$ cat src/rtl/uart_pkg.sv
// Shared UART definitions: parity modes, receiver FSM encoding and baud divider math.
// Declarations only; no timing or flow control of its own.
package uart_pkg;

  localparam int PAR_NONE = 0;
  localparam int PAR_ODD  = 1;
  localparam int PAR_EVEN = 2;

  typedef enum logic [2:0] {
    ST_IDLE,
    ST_START,
    ST_DATA,
    ST_PARITY,
    ST_STOP,
    ST_BREAK
  } rx_state_t;

  // Clocks per oversample tick, rounded down.
  function automatic int tick_div(input int clk_freq, input int baud_rate, input int oversample);
    return clk_freq / (baud_rate * oversample);
  endfunction

endpackage

$ cat src/rtl/uart_baud_tick.sv
// Divide-by-DIV tick enable for UART rx/tx: tick is a registered 1-clk pulse every DIV clks.
// clr restarts the phase so the first tick lands a fixed delay after clr drops; no backpressure.
module uart_baud_tick #(
  parameter int DIV = 54
) (
  input  logic clk,
  input  logic rst,
  input  logic clr,
  output logic tick
);

  localparam int CW = (DIV > 1) ? $clog2(DIV) : 1;

  if (DIV < 1) begin : g_bad_div
    $error("uart_baud_tick: DIV must be at least 1");
  end

  logic [CW-1:0] cnt;

  always_ff @(posedge clk) begin
    if (rst || clr) begin
      cnt  <= '0;
      tick <= 1'b0;
    end else if (cnt == CW'(DIV - 1)) begin
      cnt  <= '0;
      tick <= 1'b1;
    end else begin
      cnt  <= cnt + 1'b1;
      tick <= 1'b0;
    end
  end

endmodule

$ cat src/rtl/uart_rx_cfg.sv
// Oversampling UART receiver with 2-of-3 mid-bit vote, false-start and break detection.
// Latency: data_valid 1 clk after the final stop vote; one-entry holding register, overrun when full.
module uart_rx_cfg
  import uart_pkg::*;
#(
  parameter int CLK_FREQ   = 100_000_000,
  parameter int BAUD_RATE  = 115200,
  parameter int OVERSAMPLE = 16,
  parameter int DATA_BITS  = 8,
  parameter int PARITY     = 0,
  parameter int STOP_BITS  = 1
) (
  input  logic                 clk,
  input  logic                 rst,
  input  logic                 rx,
  output logic [DATA_BITS-1:0] data,
  output logic                 data_valid,
  input  logic                 data_ready,
  output logic                 parity_err,
  output logic                 frame_err,
  output logic                 overrun,
  output logic                 break_det,
  output logic                 busy
);

  localparam int TICK_DIV = tick_div(CLK_FREQ, BAUD_RATE, OVERSAMPLE);
  localparam int SCW      = $clog2(OVERSAMPLE);
  localparam int BCW      = $clog2(DATA_BITS + 1);

  localparam logic [SCW-1:0] T_A   = SCW'(OVERSAMPLE / 2 - 1);
  localparam logic [SCW-1:0] T_B   = SCW'(OVERSAMPLE / 2);
  localparam logic [SCW-1:0] T_V   = SCW'(OVERSAMPLE / 2 + 1);
  localparam logic [SCW-1:0] T_END = SCW'(OVERSAMPLE - 1);
  localparam logic [BCW-1:0] BIT_LAST = BCW'(DATA_BITS);

  if (PARITY < 0 || PARITY > 2 || STOP_BITS < 1 || STOP_BITS > 2 ||
      DATA_BITS < 5 || DATA_BITS > 9 || OVERSAMPLE < 8 || OVERSAMPLE > 16 ||
      (OVERSAMPLE % 2) != 0 || TICK_DIV < 1) begin : g_bad_cfg
    $error("uart_rx_cfg: unsupported configuration");
  end

  logic                 rx_meta, rx_s;
  rx_state_t            state;
  logic                 tick;
  logic [SCW-1:0]       s_cnt;
  logic [BCW-1:0]       bit_cnt;
  logic                 samp_a, samp_b;
  logic [DATA_BITS-1:0] shreg;
  logic                 par_bit;
  logic                 stop_first;
  logic                 stop_idx;

  logic vote, vote_now, bit_end, first_stop, last_stop, is_break, par_calc;

  uart_baud_tick #(.DIV(TICK_DIV)) u_tick (
    .clk  (clk),
    .rst  (rst),
    .clr  (state == ST_IDLE),
    .tick (tick)
  );

  always_ff @(posedge clk) begin
    if (rst) begin
      rx_meta <= 1'b1;
      rx_s    <= 1'b1;
    end else begin
      rx_meta <= rx;
      rx_s    <= rx_meta;
    end
  end

  always_comb begin
    vote       = (samp_a & samp_b) | (samp_a & rx_s) | (samp_b & rx_s);
    vote_now   = tick && (s_cnt == T_V);
    bit_end    = tick && (s_cnt == T_END);
    first_stop = stop_idx ? stop_first : vote;
    last_stop  = (STOP_BITS == 1) || stop_idx;
    is_break   = (shreg == '0) && ((PARITY == PAR_NONE) || !par_bit) && !first_stop;
    par_calc   = 1'b0;
    if (PARITY == PAR_ODD)
      par_calc = ~(^shreg ^ par_bit);
    else if (PARITY == PAR_EVEN)
      par_calc = ^shreg ^ par_bit;
  end

  always_ff @(posedge clk) begin
    if (rst) begin
      state      <= ST_IDLE;
      s_cnt      <= '0;
      bit_cnt    <= '0;
      samp_a     <= 1'b1;
      samp_b     <= 1'b1;
      shreg      <= '0;
      par_bit    <= 1'b0;
      stop_first <= 1'b1;
      stop_idx   <= 1'b0;
      data       <= '0;
      data_valid <= 1'b0;
      parity_err <= 1'b0;
      frame_err  <= 1'b0;
      overrun    <= 1'b0;
      break_det  <= 1'b0;
    end else begin
      overrun   <= 1'b0;
      break_det <= 1'b0;
      if (data_valid && data_ready)
        data_valid <= 1'b0;

      case (state)
        ST_IDLE: begin
          s_cnt    <= '0;
          bit_cnt  <= '0;
          stop_idx <= 1'b0;
          if (!rx_s)
            state <= ST_START;
        end
        ST_BREAK: begin
          if (rx_s)
            state <= ST_IDLE;
        end
        default: begin
          if (tick) begin
            s_cnt <= (s_cnt == T_END) ? '0 : s_cnt + 1'b1;
            if (s_cnt == T_A) samp_a <= rx_s;
            if (s_cnt == T_B) samp_b <= rx_s;
          end
          case (state)
            ST_START: begin
              if (vote_now && vote)
                state <= ST_IDLE;
              else if (bit_end)
                state <= ST_DATA;
            end
            ST_DATA: begin
              if (vote_now) begin
                shreg   <= {vote, shreg[DATA_BITS-1:1]};
                bit_cnt <= bit_cnt + 1'b1;
              end
              if (bit_end && bit_cnt == BIT_LAST) begin
                bit_cnt <= '0;
                state   <= (PARITY != PAR_NONE) ? ST_PARITY : ST_STOP;
              end
            end
            ST_PARITY: begin
              if (vote_now) par_bit <= vote;
              if (bit_end)  state   <= ST_STOP;
            end
            ST_STOP: begin
              if (vote_now) begin
                if (!stop_idx) stop_first <= vote;
                // Leave half a bit early so the next start edge is never missed.
                if (last_stop) begin
                  state <= is_break ? ST_BREAK : ST_IDLE;
                  if (is_break) begin
                    break_det <= 1'b1;
                  end else if (!data_valid || data_ready) begin
                    data       <= shreg;
                    parity_err <= par_calc;
                    frame_err  <= ~first_stop;
                    data_valid <= 1'b1;
                  end else begin
                    overrun <= 1'b1;
                  end
                end else begin
                  stop_idx <= 1'b1;
                end
              end
            end
            default: state <= ST_IDLE;
          endcase
        end
      endcase
    end
  end

  assign busy = (state != ST_IDLE);

endmodule

$ cat config.mk
export PLATFORM = ihp-sg13g2
export DESIGN_NAME = uart_rx_cfg
export DESIGN_NICKNAME = d
export VERILOG_FILES = /design/src/rtl/uart_pkg.sv /design/src/rtl/uart_baud_tick.sv /design/src/rtl/uart_rx_cfg.sv
export SDC_FILE = /design/constraint.sdc
export NUM_CORES = 1
export LEC_CHECK = 0
export BUFFER_PORTS_ARGS = -buffer_cell sg13g2_buf_2
export CAP_MARGIN = 10
export CORE_MARGIN = 25
export CORE_UTILIZATION = 40
export DETAILED_ROUTE_END_ITERATION = 6
export PLACE_DENSITY_LB_ADDON = 0.05
export SYNTH_ARGS = -nofsm -noshare
export SYNTH_HDL_FRONTEND = slang
export SYNTH_HIERARCHICAL = 1
export SYNTH_SLANG_ARGS = --single-unit
$ cat constraint.sdc
create_clock -name clk -period 2.46 [get_ports clk]
set_input_delay 0.492 -clock clk [delete_from_list [all_inputs] [get_ports clk]]
set_output_delay 0.492 -clock clk [all_outputs]
set_load 0.03 [all_outputs]
==> results of run 1 <==
-- state kept, by name, indices dropped and copies added, names as in the netlist --
signal       flops
bit_cnt          4
samp_b           1
data_valid       1
break_det        1
u_tick/cnt       6
frame_err        1
data             8
overrun          1
u_tick/tick      1
rx_s             1
samp_a           1
state            3
shreg            8
rx_meta          1
s_cnt            4
-- through the flow --
step | cells | area (µm²) | power [mW] | hold slack (ns) | worst slack, ns
CTS | 308 | 4550 | 1.41 | 0.289 | 0.768
finish | 308 | 4550 | 1.39 | 0.286 | 0.799
detailed placement | 293 | 4380 | 1.10 | 0.272 | 1.03
floorplan | 278 | 4270 | 1.07 | 0.266 | 1.20
global placement | 293 | 4380 | 1.10 | 0.269 | 1.00
global route | 308 | 4550 | 1.45 | 0.304 | 0.638
-- worst paths after layout --
kind | startpoint | slack, ns | depth (start not counted) | endpoint
max reg2reg | state[1]$_SDFFE_PP0P_ | 1.05 | 7 | shreg[1]$_SDFFE_PP0P_
min | rx_meta$_SDFF_PP1_ | 0.29 | 1 | rx_s$_SDFF_PP1_
max | state[2]$_SDFFE_PP0P_ | 0.80 | 4 | busy
min reg2reg | rx_meta$_SDFF_PP1_ | 0.29 | 1 | rx_s$_SDFF_PP1_
-- layer usage --
layer / vias up / track usage
Metal3: 10 / 0.0690
Metal4: 0 / 0.000624
Metal1: 937 / -
Metal2: 699 / 0.101
Metal5: - / 0
-- final cells by class --
cell class | instances | area, µm²
Clock buffer | 9 | 131
Clock inverter | 6 | 32.7
Fill cell | 568 | 4800
Inverter | 5 | 27.2
Multi-Input combinational cell | 174 | 1750
Sequential cell | 42 | 2060
Tie cell | 43 | 312
Timing Repair Buffer | 29 | 240
-- synth_stat cells --
library cell,n
and4_1,2
dfrbpq_1,42
xor2_1,6
a22oi_1,3
buf_1,9
nand3_1,9
a21o_1,1
nand2_1,19
and2_2,1
nor4_1,4
nor3_1,8
xnor2_1,1
buf_8,1
nand2b_1,21
and2_1,3
o21ai_1,10
nand3b_1,1
a21oi_1,22
tiehi,2
tielo,1
inv_1,5
nor2_2,1
mux2_1,13
buf_2,4
nor3_2,2
and3_1,2
or2_1,8
nor2_1,14
nor2b_1,15
nand4_1,8
-- worst register-to-register path: cells and delay by family (launching register included) --
kind,cells,stage delay (ns)
DFF,1,0.24
buffers and inverters,4,0.61
and+or+nand+nor,2,0.23
muxes,1,0.20
-- where the power goes --
| group | total [mW] | switching, mW | internal (mW) |
|---|---|---|---|
| clock | 0.304 | 0.162 | 0.142 |
| sequential | 0.946 | 0.0127 | 0.933 |
| combinational | 0.141 | 0.0889 | 0.0524 |
-- cell families after synthesis --
group,after synthesis,synth area share
other,3,0.00547
multiplexers,13,0.0593
XOR/XNOR,7,0.0255
flip-flops,42,0.517
AND/OR/NAND/NOR,118,0.270
AO/OA/AOI/OAI,36,0.0844
buffers and inverters,19,0.0383
==> results.json, run 1 <==
{
  "outcome": "complete, no violations",
  "coreArea_um2": 9340,
  "via_count": 1646,
  "netlist_instances": 238,
  "synth-seq-cells": 42,
  "grt_pass1_wl_mm": 10.4,
  "peakVddDrop_uv": 2430,
  "leakage_nw": 312,
  "root_buffer": "buf_4",
  "tap_cells": 0,
  "initial_core_util": 0.426,
  "grt_use_total": 0.0417,
  "wl_metal3_mm": 2.85,
  "cp_max_fo": 8,
  "hpwl_mm": 4.67,
  "final_core_util": 0.486,
  "yosys.area.top_type": "dfrbpq_1",
  "rsz0062_at_grt": "no",
  "grt.overflow.total": 0,
  "antenna_found_initial": 0,
  "fin_skew_ns": 0.00573,
  "path_clk_slew_ns": 0.04,
  "yosysWarnings": 4,
  "diodes": 0,
  "drt_iter0_markers": 98,
  "grt_pass1_vias": 1735,
  "final_cell_mix": "dfrbpq_1 (42), tiehi (42), a21oi_1 (22)",
  "layout-drive-gt1-share": 0.0942,
  "min-delay-path-class": "reg2reg",
  "worstPathRequired_ns": 1.97,
  "synth_top_cell_area_share": 0.517,
  "powerDensity_nw_per_um2": 306,
  "slew_violations": 0,
  "crit_arrival_ns": 1.17,
  "crit_type": "reg2out",
  "wl_per_cell_um": 20.2,
  "port_buffers": 16,
  "critPathMaxStageDelay_ns": 0.29,
  "drt_pass1_iterations": 4,
  "syn_area_um2": 3980,
  "synth_area_leaders": "dfrbpq_1 (52%), mux2_1 (5.9%), a21oi_1 (5.0%)",
  "ant_nets": 0,
  "cts_sinks": 42,
  "tns_ns": 0,
  "metal2Wirelength_mm": 3.35,
  "nets": 308,
  "clockBufferDepth": 2,
  "metal4_length_um": 33,
  "postCtsSetupBuffers": 0,
  "fmax_ghz": 0.602,
  "fanout_violations": 0,
  "syn_avg_cell_area_um2": 16.7,
  "routed_wl_mm": 6.23,
  "cts-resized-gates": 0,
  "die_area_um2": 22400,
  "drt-vias-per-instance": 5.34,
  "drc": 0,
  "hold_buffers": 0,
  "cap_violations": 0,
  "area_growth_pct": 14.3,
  "finalSetupViolCount": 0,
  "cts_tree": "built",
  "cp-end-kind": "output port",
  "path_delay_family": "simple AND/OR/NAND/NOR gates",
  "die_height_um": 150,
  "die_x_um": 150,
  "timing.final.crit_share": 0.675,
  "grt_max_degree": 9,
  "hold_viol_final": 0,
  "synth_cell_types": 30,
  "critPathSlowestCell": "nor2_1",
  "yosysSeqAreaShare": 0.517,
  "max_slew_margin": 0.877,
  "period_minus_slack_ns": 1.66,
  "crit_buf_inv": 2,
  "cts_buffers": 9,
  "gp_congestion": 0.481,
  "insertion_delay_ns": 0.23,
  "htree_num_levels": 3,
  "top_layer": "Metal4",
  "io_pins": 18,
  "tightestPinTransition_ns": 0.308,
  "cp_cell_sequence": "or2_1 -> nor2_1 -> inv_1 -> buf_2",
  "num_rows": 25,
  "startpoint_type": "flop"
}
Power figures use the tool's default switching activity.
==> inputs of run 2 (changes only) <==
Clock period 2.46 ns to 1.4 ns, I/O delays scaled along.
==> run 2 against run 1 <==
Net effect:
- worst setup slack got worse by 0.62 ns
- critical path depth did not move
- core utilization rose by 0.99 points
- sequential cell count did not move
- total power rose by 77%
- clock skew barely moved
- first-iteration DRC count fell by 22%
- count of clock-buffer cells in the layout did not move
- non-clock buffer count rose by 9
- hold slack got worse by 0.078 ns
- largest power group unchanged
- highest routed layer unchanged
==> results.json, run 2 (synthesis gave the netlist of run 1 again) <==
{
  "ff2ff_path_depth": 6,
  "rsz0062_at_grt": "no",
  "tns_ns": 0,
  "grt_use_total": 0.0423,
  "path_delay_family": "simple AND/OR/NAND/NOR gates",
  "grt_pass1_wl_mm": 10.4,
  "multi_input_area_um2": 1750,
  "via_count": 1732,
  "die_x_um": 150,
  "max_slew_margin": 0.923,
  "ant_nets": 0,
  "drt_iter0_markers": 76,
  "initial_core_util": 0.426,
  "period_minus_slack_ns": 1.22,
  "cp_max_fo": 7,
  "grt.overflow.total": 0,
  "fin_cells": 317,
  "hold_buffers": 0,
  "root_buffer": "buf_4",
  "final_cell_mix": "dfrbpq_1 (42), tiehi (42), a21oi_1 (22)",
  "diodes": 0,
  "critPathMaxStageDelay_ns": 0.21,
  "io_pins": 18,
  "fmax_ghz": 0.819,
  "fin_area_um2": 4640,
  "coreArea_um2": 9340,
  "cts_buffers": 9,
  "drt_pass1_iterations": 4,
  "wl_per_cell_um": 20.0,
  "nets": 317,
  "min-delay-path-class": "in2reg",
  "regArea_um2": 2060,
  "timing.final.crit_share": 0.872,
  "crit_type": "reg2out",
  "outcome": "complete, no violations",
  "placedCellCount": 302,
  "hold_viol_final": 0,
  "startpoint_type": "flop",
  "gr-max-usage-layer": "Metal2",
  "cap_violations": 0,
  "finalSetupViolCount": 0,
  "die_area_um2": 22400,
  "gp_congestion": 0.481,
  "grt.metal2_usage": 0.102,
  "p_comb_frac": 0.112,
  "crit_buf_inv": 2,
  "reg_top3": "data x8, shreg x8, u_tick/cnt x6",
  "peakVddDrop_uv": 3570,
  "metal4_usage": 0,
  "regToRegEndpoint": "data[0]$_SDFFE_PP0P_",
  "p_int_mw": 2.00,
  "hp-start": "rx",
  "p_switching_mw": 0.467,
  "slew_violations": 0,
  "drc": 0,
  "crit_arrival_ns": 0.94,
  "worstPathRequired_ns": 1.12,
  "antenna_found_initial": 0,
  "powerDensity_nw_per_um2": 532,
  "holdWs_ns": 0.208,
  "pwr-share-clk": 0.216,
  "fanout_violations": 0,
  "tap_cells": 0,
  "grt_util_metal3": 0.0708,
  "htree_num_levels": 3,
  "port_buffers": 16,
  "clockBufferDepth": 2,
  "path_clk_slew_ns": 0.05,
  "crit_cells": 4,
  "tightestPinTransition_ns": 0.193,
  "pwr-share-seq": 0.672,
  "cp_cell_sequence": "or2_1 -> nor2_2 -> inv_1 -> buf_2",
  "r2r_start": "s_cnt[0]$_SDFFE_PP0P_",
  "rrSetupSlack_ns": 0.22,
  "critPathSlowestCell": "dfrbpq_1",
  "n_fill_cell": 551,
  "hpwl_mm": 4.75,
  "placed_cell_area_um2": 4470,
  "grt_pass1_vias": 1792,
  "area_growth_pct": 16.6,
  "drt-vias-per-instance": 5.46,
  "leakage_nw": 309,
  "grt_max_degree": 9,
  "cts_sinks": 42,
  "routed_wl_mm": 6.33,
  "die_height_um": 150,
  "fin_skew_ns": 0.00542,
  "insertion_delay_ns": 0.23,
  "cp-end-kind": "output port",
  "whs_path_depth": 2,
  "layout-drive-gt1-share": 0.101,
  "swShare": 0.189,
  "cts_tree": "built",
  "num_rows": 25,
  "holdPathEnd": "rx_meta$_SDFF_PP1_"
}
[run 2: cell count changes in the layout (fill, tap and decap cells not counted)]
cell    previous run  this run
buf_1             13        20
buf_4              9        10
buf_8              0         1
nor2_1            14        13
nor2_2             1         2
[run 2: worst max path at each step]
stage | from | end | slack [ns]
3_5_place_dp | s_cnt[0]$_SDFFE_PP0P_ | data[2]$_SDFFE_PP0P_ | 0.22
3_3_place_gp | rx_s$_SDFF_PP1_ | state[0]$_SDFFE_PP0P_ | 0.23
5_1_grt | state[2]$_SDFFE_PP0P_ | busy | 0.06
4_1_cts | state[2]$_SDFFE_PP0P_ | busy | 0.02
2_1_floorplan | s_cnt[0]$_SDFFE_PP0P_ | shreg[4]$_SDFFE_PP0P_ | 0.19
6_report | state[2]$_SDFFE_PP0P_ | busy | 0.18
[run 2: cell type report]
cell class                 count  share of cell area
tie                           43              0.0673
sequential                    42               0.444
clock inverter                 6             0.00704
multi-input combinational    174               0.377
inverter                       5             0.00587
timing repair buffer          38              0.0708
clock buffer                   9              0.0282
[run 2: metal layers]
metal   part of all wire  routed length (µm)
Metal2              0.54                3410
Metal3              0.45                2830
Metal4             0.014                  86
Metal5                 0                   0
[run 2: timing repair]
action | in CTS | in global routing
setup endpoints to repair | 0 | 1
setup buffers | 0 | 0
resized for setup | 0 | 1
[run 2: power by group through the flow]
| stage | combinational [mW] | sequential [mW] | clock, mW |
|---|---|---|---|
| after CTS | 0.275 | 1.66 | 0.552 |
| after detailed placement | 0.273 | 1.68 | 0 |
| after global routing | 0.307 | 1.66 | 0.613 |
| after floorplan | 0.204 | 1.67 | 0 |
| after global placement | 0.276 | 1.68 | 0 |
| final | 0.276 | 1.66 | 0.533 |
[run 2: stage by stage]
stage	power (mW)	setup WS (ns)	utilization
floorplan	1.88	0.186	-
global placement	1.95	0.226	0.478
detailed placement	1.95	0.222	0.478
CTS	2.48	0.0195	0.496
global route	2.58	0.0608	0.496
finish	2.47	0.179	0.496
